[src/rtl/lsu_mem_ctrl_pkg.sv]
// Shared load/store unit types and decode helpers.
package lib_cpu;

   // Access size/sign encoding; stores reuse LB/LH/LW for SB/SH/SW.
   typedef enum logic [2:0] {
      LB  = 3'b000,
      LH  = 3'b001,
      LW  = 3'b010,
      LBU = 3'b100,
      LHU = 3'b101
   } lsu_op_t;

   typedef enum logic [1:0] {
      S_IDLE,
      S_READ,
      S_WRITE,
      S_RESP
   } lsu_state_t;

   // Halfwords need an even address, words need a 4-byte aligned address.
   function automatic logic lsu_misaligned(input logic [2:0] op, input logic [1:0] a);
      case (op[1:0])
         2'b01:   return a[0];
         2'b10:   return a != 2'b00;
         default: return 1'b0;
      endcase
   endfunction

   // 011/110/111 are never legal; unsigned variants (1xx) make no sense for stores.
   function automatic logic lsu_illegal(input logic [2:0] op, input logic we);
      return (op[1:0] == 2'b11) || (op[2] && (we || op[1]));
   endfunction

endpackage

[src/rtl/lsu_lane_align.sv]
// Byte/halfword lane selection: load extension and store merge.
module lsu_lane_align
   import lib_cpu::*;
(
   input  logic [2:0]  op,
   input  logic [1:0]  lane,
   input  logic [31:0] word,
   input  logic [31:0] wdata,
   output logic [31:0] ldata,
   output logic [31:0] sdata
);

   logic [7:0]  b;
   logic [15:0] h;

   assign b = word[{lane, 3'b000} +: 8];
   assign h = lane[1] ? word[31:16] : word[15:0];

   // Extract the addressed lane and sign/zero extend it.
   always_comb begin
      case (op)
         LB:      ldata = {{24{b[7]}}, b};
         LH:      ldata = {{16{h[15]}}, h};
         LBU:     ldata = {24'h0, b};
         LHU:     ldata = {16'h0, h};
         default: ldata = word;
      endcase
   end

   // Replace the addressed lane of the old word; full-word stores take wdata whole.
   always_comb begin
      sdata = word;
      case (op[1:0])
         2'b00: sdata[{lane, 3'b000} +: 8] = wdata[7:0];
         2'b01: begin
            if (lane[1]) sdata[31:16] = wdata[15:0];
            else         sdata[15:0]  = wdata[15:0];
         end
         default: sdata = wdata;
      endcase
   end

endmodule

[src/rtl/lsu_mem_ctrl.sv]
// Load/store unit in front of the single-port data memory file.
module lsu_mem_ctrl
   import lib_cpu::*;
#(
   parameter int          WORDS_LOG2 = 6,
   parameter logic [31:0] BASE_ADDR  = 32'h0000_0000
) (
   input  logic                  clk,
   input  logic                  reset,
   input  logic                  req_valid,
   output logic                  req_ready,
   input  logic [2:0]            req_op,
   input  logic                  req_we,
   input  logic [31:0]           req_addr,
   input  logic [31:0]           req_wdata,
   output logic                  resp_valid,
   input  logic                  resp_ready,
   output logic [31:0]           resp_rdata,
   output logic                  resp_err,
   output logic                  mem_w_en,
   output logic [31:0]           mem_w_data,
   output logic [WORDS_LOG2-1:0] mem_addr,
   input  logic [31:0]           mem_r_data
);

   localparam logic [31:0] SPAN = 32'd4 << WORDS_LOG2;

   lsu_state_t              state, state_nx;
   logic [2:0]              op_q;
   logic                    we_q;
   logic [WORDS_LOG2+1:0]   addr_q;
   logic [31:0]             wdata_q;
   logic [31:0]             rbuf;
   logic                    req_err;
   logic [31:0]             align_word;
   logic [31:0]             ldata;
   logic [31:0]             sdata;

   // Errors are judged on the incoming request so the accept edge can route straight to S_RESP.
   assign req_err = lsu_illegal(req_op, req_we)
                 || lsu_misaligned(req_op, req_addr[1:0])
                 || ((req_addr - BASE_ADDR) >= SPAN);

   // The merge in S_WRITE works on the buffered old word; loads extract straight from memory.
   assign align_word = (state == S_WRITE) ? rbuf : mem_r_data;

   lsu_lane_align u_align (
      .op    (op_q),
      .lane  (addr_q[1:0]),
      .word  (align_word),
      .wdata (wdata_q),
      .ldata (ldata),
      .sdata (sdata)
   );

   // State register.
   always_ff @(posedge clk or negedge reset) begin
      if (!reset) state <= S_IDLE;
      else        state <= state_nx;
   end

   // Next-state: SW skips the read, sub-word stores read-modify-write.
   always_comb begin
      state_nx = state;
      case (state)
         S_IDLE: begin
            if (req_valid) begin
               if (req_err)                     state_nx = S_RESP;
               else if (req_we && req_op == LW) state_nx = S_WRITE;
               else                             state_nx = S_READ;
            end
         end
         S_READ:  state_nx = we_q ? S_WRITE : S_RESP;
         S_WRITE: state_nx = S_RESP;
         S_RESP:  if (resp_ready) state_nx = S_IDLE;
         default: state_nx = S_IDLE;
      endcase
   end

   // Outputs decoded from state so reset kills the write strobe and response at once.
   always_comb begin
      req_ready  = (state == S_IDLE);
      resp_valid = (state == S_RESP);
      mem_w_en   = (state == S_WRITE);
      mem_addr   = addr_q[WORDS_LOG2+1:2];
      mem_w_data = sdata;
   end

   // Request latch, read buffer and response registers.
   always_ff @(posedge clk or negedge reset) begin
      if (!reset) begin
         op_q       <= '0;
         we_q       <= 1'b0;
         addr_q     <= '0;
         wdata_q    <= '0;
         rbuf       <= '0;
         resp_rdata <= '0;
         resp_err   <= 1'b0;
      end else begin
         case (state)
            S_IDLE: begin
               if (req_valid) begin
                  op_q       <= req_op;
                  we_q       <= req_we;
                  addr_q     <= req_addr[WORDS_LOG2+1:0];
                  wdata_q    <= req_wdata;
                  resp_rdata <= '0;
                  resp_err   <= req_err;
               end
            end
            S_READ: begin
               rbuf <= mem_r_data;
               if (!we_q) resp_rdata <= ldata;
            end
            default: ;
         endcase
      end
   end

endmodule

[config.mk]
export PLATFORM = ihp-sg13g2
export DESIGN_NAME = lsu_mem_ctrl
export DESIGN_NICKNAME = d
export VERILOG_FILES = /design/src/rtl/lsu_mem_ctrl_pkg.sv /design/src/rtl/lsu_lane_align.sv /design/src/rtl/lsu_mem_ctrl.sv
export SDC_FILE = /design/constraint.sdc
export NUM_CORES = 1
export LEC_CHECK = 0
export ABC_AREA = 1
export BUFFER_PORTS_ARGS = -buffer_cell sg13g2_buf_4
export CORE_MARGIN = 20
export CORE_UTILIZATION = 50
export CTS_BUF_LIST = sg13g2_buf_2
export CTS_CLUSTER_DIAMETER = 30
export DETAILED_ROUTE_END_ITERATION = 8
export PLACE_DENSITY = 0.89
export SYNTH_ARGS = -nofsm -noshare
export SYNTH_HDL_FRONTEND = slang
export SYNTH_SLANG_ARGS = --single-unit
export TNS_END_PERCENT = 10
[constraint.sdc]
create_clock -name clk -period 1.3 [get_ports clk]
set_clock_uncertainty 0.2 [all_clocks]
set_input_delay 0.13 -clock clk [delete_from_list [all_inputs] [get_ports clk]]
set_output_delay 0.13 -clock clk [all_outputs]
set_load 0.01 [all_outputs]
==> out/qor.csv, run 1 <==
stage;metric;value;unit
cells_and_area;Design Area, Final;17800;µm²
logic_synthesis;number of synthesized register bits;111;
job;Max-Cap Viols;0;
timing;RSZ-0062 raised after global routing;true;
clocking;clk slew on worst S/H paths;120;ps
cells_and_area;Syn-to-layout area delta;55.3;%
setup_path;crit-path cells;buf_2 > nor2_2 > inv_4 > o21ai_1 > buf_4 > a22oi_1 > o21ai_1 > buf_4;
setup_path;Crit path required time;970;ps
floorplan;Tap Cells;0;
placed_design;Port Buffers;177;
timing;setup tns final;-42360;ps
timing;Max Freq;0.498;GHz
clocking;clock buffer count from CTS;17;
clocking;TritonCTS clock tree;built;
placed_design;DP Worst Slack;-187;ps
timing;setup ws final;-707;ps
clocking;CTS sink cnt;111;
floorplan;CORE AREA;22200;µm²
cells_and_area;sequential cell area;5450;µm²
setup_path;crit path kind;reg -> out;
logic_synthesis;syn_area_per_cell;15.2;µm²
setup_path;CP Capture Type;output pin;
hold_path;min-delay src;req_addr[24];
grt;GRT Residual Overflow;0;
clocking;H-Tree Depth;4;
floorplan;Die Footprint;36600;µm²
setup_path;Critical-path top delay cell;dfrbpq_2;
routing;initial DRC count;1014;
clocking;Clock Latency Late Sink;400;ps
floorplan;Starting Density;0.515;
logic_synthesis;Mapped Nets;857;
hold_path;type of the most critical hold path;in -> reg;
setup_path;worst-path fanout max;7;
grt;vias in the first global route;7621;
cells_and_area;multi-input logic area;4990;µm²
floorplan;I/O pin total;178;
timing;max-fanout violation count;1;
floorplan;row count;39;
logic_synthesis;Yosys top cell area share;0.475;
logic_synthesis;sequential share of the synthesized area;0.475;
routing;WL per Instance;37.4;µm
timing;Max Slew Vio Count;0;
timing;endpoints failing setup;127;
setup_path;reg-to-reg endpoint;resp_rdata[28]$_DFFE_PN0P_;
cells_and_area;fillers;720;
timing;worst-margin pin slew;358;ps
logic_synthesis;Distinct cells, synth;25;
floorplan;Die X;191;µm
routing;DR pass1 iterations;7;
routing;vias per cell;6.88;
placed_design;routability cong.;0.610;
timing;Rel. slew slack;0.857;
placed_design;placed cells;1032;
grt;initial antenna violation count;0;
status;violated checks;fanout limit, setup timing;
timing;Fin. Hold Viols;0;
setup_path;Crit. Startpoint;op_q[0]$_DFFE_PN0P_;
power_and_ir_drop;Pleak;494;nW
routing;drc violations;0;
setup_path;Critical R2R Launch;state[1]$_DFFE_PN0P_;
power_and_ir_drop;maximum VDD drop;29.9;mV
timing;post-route minimum period;2010;ps
placed_design;Area after DPL;14800;µm²
setup_path;slowest cell delay on critical path;240;ps
setup_path;critical path arrival;1680;ps
cells_and_area;fin nets;1310;
grt;global-route wire length before repair;58600;µm
clocking;root buf cell;buf_2;
grt;GR Util All Layers;0.145;
logic_synthesis;Top FF cell, synth;dfrbpq_1;
routing;Routed WL;45600;µm
routing;via count;8386;
setup_path;R2R depth;14;
logic_synthesis;top-count cell post-synth;nand2_1;
logic_synthesis;post-synthesis instance area;11500;µm²
cells_and_area;share of layout cells above drive strength 1;0.343;
hold_path;sink of the worst hold path;resp_err$_DFFE_PN0P_;
timing;period utilization;1.54;
status;outcome;complete, but fails checks;
logic_synthesis;ranking of synthesized cells by area;dfrbpq_1, nand2_1, mux2_1;
logic_synthesis;Synth area leader;dfrbpq_1;
floorplan;Die Y;191;µm
cells_and_area;n_diodes;0;
setup_path;CP Launch Type;flop;
logic_synthesis;Post-Synthesis Cells;753;
setup_path;R2R Setup Slk;-590;ps
power_and_ir_drop;Power Total;19.5;mW
clocking;Max Root-Sink Buffers;2;
cells_and_area;fin cells;1219;
hold_path;WHS Path Cells;8;
routing;Routed Antenna Nets;0;
logic_synthesis;YS warnings;1;
logic_synthesis;top cells by count, synth;nand2_1, dfrbpq_1, o21ai_1;
grt;largest net degree at the start of global routing;17;
power_and_ir_drop;pwr/cell area;1100;nW/µm²
placed_design;DP Wirelength;24700;µm
-- per-stage QoR --
| stage | hold slack [ps] | util |
|---|---|---|
| floorplan | 27.0 | - |
| global placement | 88.6 | 0.667 |
| detailed placement | 87.4 | 0.667 |
| CTS | 6.57 | 0.777 |
| global route | 35.3 | 0.801 |
| finish | 50.6 | 0.801 |
-- cells by family after synthesis --
group	synth area share
AO/OA/AOI/OAI	0.128
buffers and inverters	0.104
multiplexers	0.0650
flip-flops	0.475
AND/OR/NAND/NOR	0.228
-- per-layer routing --
layer   vias to the layer above  wire length, µm  track usage
Metal5                        -              182            0
Metal3                      960            15900        0.184
Metal4                       38             8710       0.0420
Metal2                     3923            20800        0.383
Metal1                     3465                -            -
-- cell type report --
class / instances / share of cell area
timing repair buffer: 489 / 0.371
multi-input combinational: 510 / 0.281
clock inverter: 1 / 0.000306
inverter: 77 / 0.0259
clock buffer: 31 / 0.0158
sequential: 111 / 0.306
-- timing repair --
item | in CTS | in global routing
hold buffers | 99 | 0
setup endpoints to repair | 118 | 134
resized for setup | 52 | 74
setup buffers | 29 | 34
hold endpoints to repair | 113 | 0
pin swaps | 34 | 24
-- how the worst max path moves through the flow --
stage	endpoint	slack [ps]	cells after the start
2_1_floorplan	resp_rdata[29]$_DFFE_PN0P_	-20	14
3_3_place_gp	resp_rdata[5]$_DFFE_PN0P_	-160	10
3_5_place_dp	resp_rdata[3]$_DFFE_PN0P_	-190	10
4_1_cts	mem_w_data[9]	-480	10
5_1_grt	mem_w_data[20]	-800	7
6_report	mem_w_data[20]	-710	8
-- critical path: cells and delay by family (launching register included) --
family	cells	cell delay [ps]
AOI/OAI and AO/OA	3	420
buffers and inverters	4	500
DFF	1	240
and+or+nand+nor	1	110
-- report_power, final --
part	internal, mW	total (mW)	switching, mW
Clock	0.464	1.34	0.878
Sequential	6.60	7.42	0.825
Combinational	4.95	10.7	5.78
-- cells in the final DEF, fill, tap and decap left out, types with 3 or more instances in the layout --
| cell type | count |
|---|---|
| nand2b_1 | 3 |
| a21oi_2 | 7 |
| a22oi_1 | 34 |
| dfrbpq_2 | 6 |
| inv_4 | 4 |
| mux2_1 | 40 |
| dlygate4sd3_1 | 99 |
| nor2_2 | 11 |
| buf_16 | 4 |
| inv_2 | 11 |
| buf_2 | 71 |
| inv_1 | 63 |
| buf_1 | 123 |
| nor4_1 | 4 |
| nand2_1 | 124 |
| dfrbpq_1 | 105 |
| nand3_1 | 46 |
| o21ai_1 | 73 |
| buf_4 | 189 |
| nand2_2 | 77 |
| a21oi_1 | 39 |
| nor2_1 | 44 |
| buf_8 | 34 |
-- flip-flops by register name, summed over array words and instances, names as in the netlist --
signal      count
addr_q          8
op_q            3
rbuf           32
resp_err        1
resp_rdata     32
state           2
wdata_q        32
we_q            1
(Power assumes the default switching activity.)
==> inputs of run 2 (changes only) <==
--- a/config.mk
+++ b/config.mk
@@ -6,7 +6,7 @@
 export NUM_CORES = 1
 export LEC_CHECK = 0
 export ABC_AREA = 1
-export BUFFER_PORTS_ARGS = -buffer_cell sg13g2_buf_4
+export BUFFER_PORTS_ARGS = -buffer_cell sg13g2_buf_1
 export CORE_MARGIN = 20
 export CORE_UTILIZATION = 50
 export CTS_BUF_LIST = sg13g2_buf_2
==> run 2 against run 1 <==
Net effect: register-to-register slack improved by 170 ps; highest routed layer unchanged; hold slack got worse by 32 ps; the run still ends with fanout limit, setup timing unresolved; combinational power down 11%; clock power down 4%; sequential share of layout area up 2.4 points; critical path depth up 1; sequential power down 0.5%.
==> out/qor.csv, run 2 (synthesis results as in run 1) <==
stage;metric;value;unit;change
status;outcome;complete, but fails checks;;unchanged
status;violated checks;fanout limit, setup timing;;unchanged
cells_and_area;most common cell after layout, fill and taps aside;buf_1;;was buf_4
placed_design;DP Wirelength;23700;µm;was 24700 µm
cells_and_area;final core utilization;0.743;;was 0.801
floorplan;Die Y;191;µm;unchanged
timing;Max Freq;0.543;GHz;was 0.498 GHz
grt;vias in the first global route;7594;;was 7621
grt;GRT Residual Overflow;0;;unchanged
timing;setup ws final;-542;ps;was -707 ps
job;Max-Cap Viols;0;;unchanged
clocking;Clock Latency Late Sink;380;ps;was 400 ps
setup_path;worst-path fanout max;8;;was 7
timing;worst-margin pin slew;345;ps;was 358 ps
setup_path;crit-path cells;inv_4 > nor2_2 > buf_8 > buf_2 > nand2_1 > o21ai_1 > a21oi_1 > o21ai_1 > buf_2;;was buf_2 > nor2_2 > inv_4 > o21ai_1 > buf_4 > a22oi_1 > o21ai_1 > buf_4
clocking;TritonCTS clock tree;built;;unchanged
clocking;Max Root-Sink Buffers;2;;unchanged
clocking;clock buffer count from CTS;17;;unchanged
timing;post-route minimum period;1840;ps;was 2010 ps
power_and_ir_drop;maximum VDD drop;27.9;mV;was 29.9 mV
floorplan;Tap Cells;0;;unchanged
clocking;clk slew on worst S/H paths;100;ps;was 120 ps
clocking;H-Tree Depth;4;;unchanged
floorplan;Starting Density;0.515;;unchanged
hold_path;type of the most critical hold path;in -> reg;;unchanged
routing;via count;8301;;was 8386
routing;DR pass1 iterations;5;;was 7
grt;largest net degree at the start of global routing;17;;unchanged
floorplan;row count;39;;unchanged
timing;max-fanout violation count;1;;unchanged
timing;Fin. Hold Viols;0;;unchanged
setup_path;CP Capture Type;output pin;;unchanged
setup_path;slowest cell delay on critical path;240;ps;about the same
setup_path;delay-heaviest family, CP;buffers and inverters;;unchanged
routing;WL per Instance;34.7;µm;was 37.4 µm
cells_and_area;fillers;785;;was 720
placed_design;Area after DPL;13600;µm²;was 14800 µm²
timing;Rel. slew slack;0.862;;was 0.857
floorplan;Die Footprint;36600;µm²;unchanged
routing;Routed WL;42500;µm;was 45600 µm
cells_and_area;fin nets;1313;;was 1310
floorplan;CORE AREA;22200;µm²;unchanged
setup_path;Critical-path top delay cell;dfrbpq_2;;unchanged
setup_path;reg-to-reg endpoint;resp_rdata[3]$_DFFE_PN0P_;;was resp_rdata[28]$_DFFE_PN0P_
cells_and_area;multi-input logic area;5020;µm²;was 4990 µm²
setup_path;R2R depth;15;;was 14
floorplan;Die X;191;µm;unchanged
cells_and_area;Syn-to-layout area delta;44.2;%;was 55.3%
power_and_ir_drop;Pleak;538;nW;was 494 nW
cells_and_area;top flop regs;rbuf: 32 flops, resp_rdata: 32 flops, wdata_q: 32 flops;;unchanged
setup_path;critical path arrival;1510;ps;was 1680 ps
cells_and_area;share of layout cells above drive strength 1;0.243;;was 0.343
timing;RSZ-0062 raised after global routing;true;;unchanged
setup_path;CP bufs+invs;4;;unchanged
cells_and_area;sequential cell area;5450;µm²;unchanged
setup_path;CP Launch Type;flop;;unchanged
grt;global-route wire length before repair;57000;µm;was 58600 µm
timing;Max Slew Vio Count;0;;unchanged
placed_design;Port Buffers;177;;unchanged
hold_path;sink of the worst hold path;resp_err$_DFFE_PN0P_;;unchanged
floorplan;I/O pin total;178;;unchanged
timing;endpoints failing setup;113;;was 127
setup_path;stages on the worst setup path;9;;was 8
clocking;root buf cell;buf_2;;unchanged
cells_and_area;commonest cells after routing, fill and taps aside;buf_1, buf_2, nand2_1;;was buf_4, nand2_1, buf_1
power_and_ir_drop;pwr/cell area;1100;nW/µm²;about the same
routing;vias per cell;6.79;;was 6.88
clocking;CTS sink cnt;111;;unchanged
placed_design;routability cong.;0.609;;was 0.610
cells_and_area;Design Area, Final;16500;µm²;was 17800 µm²
cells_and_area;n_diodes;0;;unchanged
setup_path;R2R Setup Slk;-420;ps;was -590 ps
routing;initial DRC count;1078;;was 1014
setup_path;Critical R2R Launch;state[1]$_DFFE_PN0P_;;unchanged
grt;initial antenna violation count;1;;was 0
setup_path;crit path kind;reg -> out;;unchanged
routing;drc violations;0;;unchanged
hold_path;min-delay src;req_addr[25];;was req_addr[24]
grt;GR Util All Layers;0.140;;was 0.145
timing;period utilization;1.42;;was 1.54
routing;Routed Antenna Nets;0;;unchanged
hold_path;WHS Path Cells;8;;unchanged
setup_path;Crit path required time;970;ps;about the same
==> run 2: changes by cell type in the layout (fill, tap and decap cells not counted), moves of 2 or more <==
cell / change
buf_2: +55
nand2_2: +8
a21oi_1: -2
buf_1: +131
buf_4: -179
a21oi_2: +2
buf_8: -4
dlygate4sd3_1: +2
nand2_1: -8
buf_16: -2
==> run 2: timing repair <==
item / in CTS / in global routing
resized for setup: 105 / 56
hold buffers: 101 / 0
setup buffers: 26 / 33
setup endpoints to repair: 110 / 137
gates cloned: 0 / 0
pin swaps: 22 / 29
endpoints found under the hold margin: 81 / 0
==> run 2: tightest hold or removal path, cell delays in order <==
cell	delay, ps
buf_1	50
nor2_1	30
nand2_1	40
nor2_1	40
nand3_1	40
nor2_1	50
nand2_1	60
mux2_1	100
==> run 2: worst max path at each step <==
stage                         startpoint                         end
finish              state[1]$_DFFE_PN0P_               mem_w_data[6]
CTS                 state[1]$_DFFE_PN0P_              mem_w_data[13]
global route        state[1]$_DFFE_PN0P_               mem_w_data[6]
global placement    state[0]$_DFFE_PN0P_      wdata_q[9]$_DFFE_PN0P_
detailed placement  state[0]$_DFFE_PN0P_  resp_rdata[19]$_DFFE_PN0P_
floorplan           state[1]$_DFFE_PN0P_  resp_rdata[29]$_DFFE_PN0P_
==> run 2: through the flow <==
stage / cells / setup WS [ps] / TNS [ps] / hold WS, ps / total power [mW]
after floorplan: 753 / -18.4 / -281 / 27.0 / 11.6
after global placement: 1034 / -121 / -6850 / 84.3 / 14.0
after detailed placement: 1034 / -169 / -10410 / 89.3 / 14.3
after CTS: 1193 / -435 / -16790 / 3.82 / 16.4
after global routing: 1222 / -653 / -37550 / 8.05 / 18.8
final: 1222 / -542 / -31370 / 18.3 / 18.1
==> run 2: layout make-up <==
type,count,share of cell area
Timing Repair Buffer,492,0.321
Inverter,77,0.0280
Clock inverter,1,0.000330
Multi-Input combinational cell,510,0.304
Clock buffer,31,0.0170
Sequential cell,111,0.330
==> run 2: routing by layer <==
metal   wire (µm)  global-route usage
Metal2      18500               0.362
Metal5        216                   0
Metal4       8070              0.0420
Metal3      15600               0.183
==> run 2: power breakdown <==
group | switching [mW] | total [mW] | internal, mW
Combinational | 5.48 | 9.47 | 3.99
Sequential | 0.775 | 7.38 | 6.60
Clock | 0.816 | 1.28 | 0.463
Total | 7.07 | 18.1 | 11.1
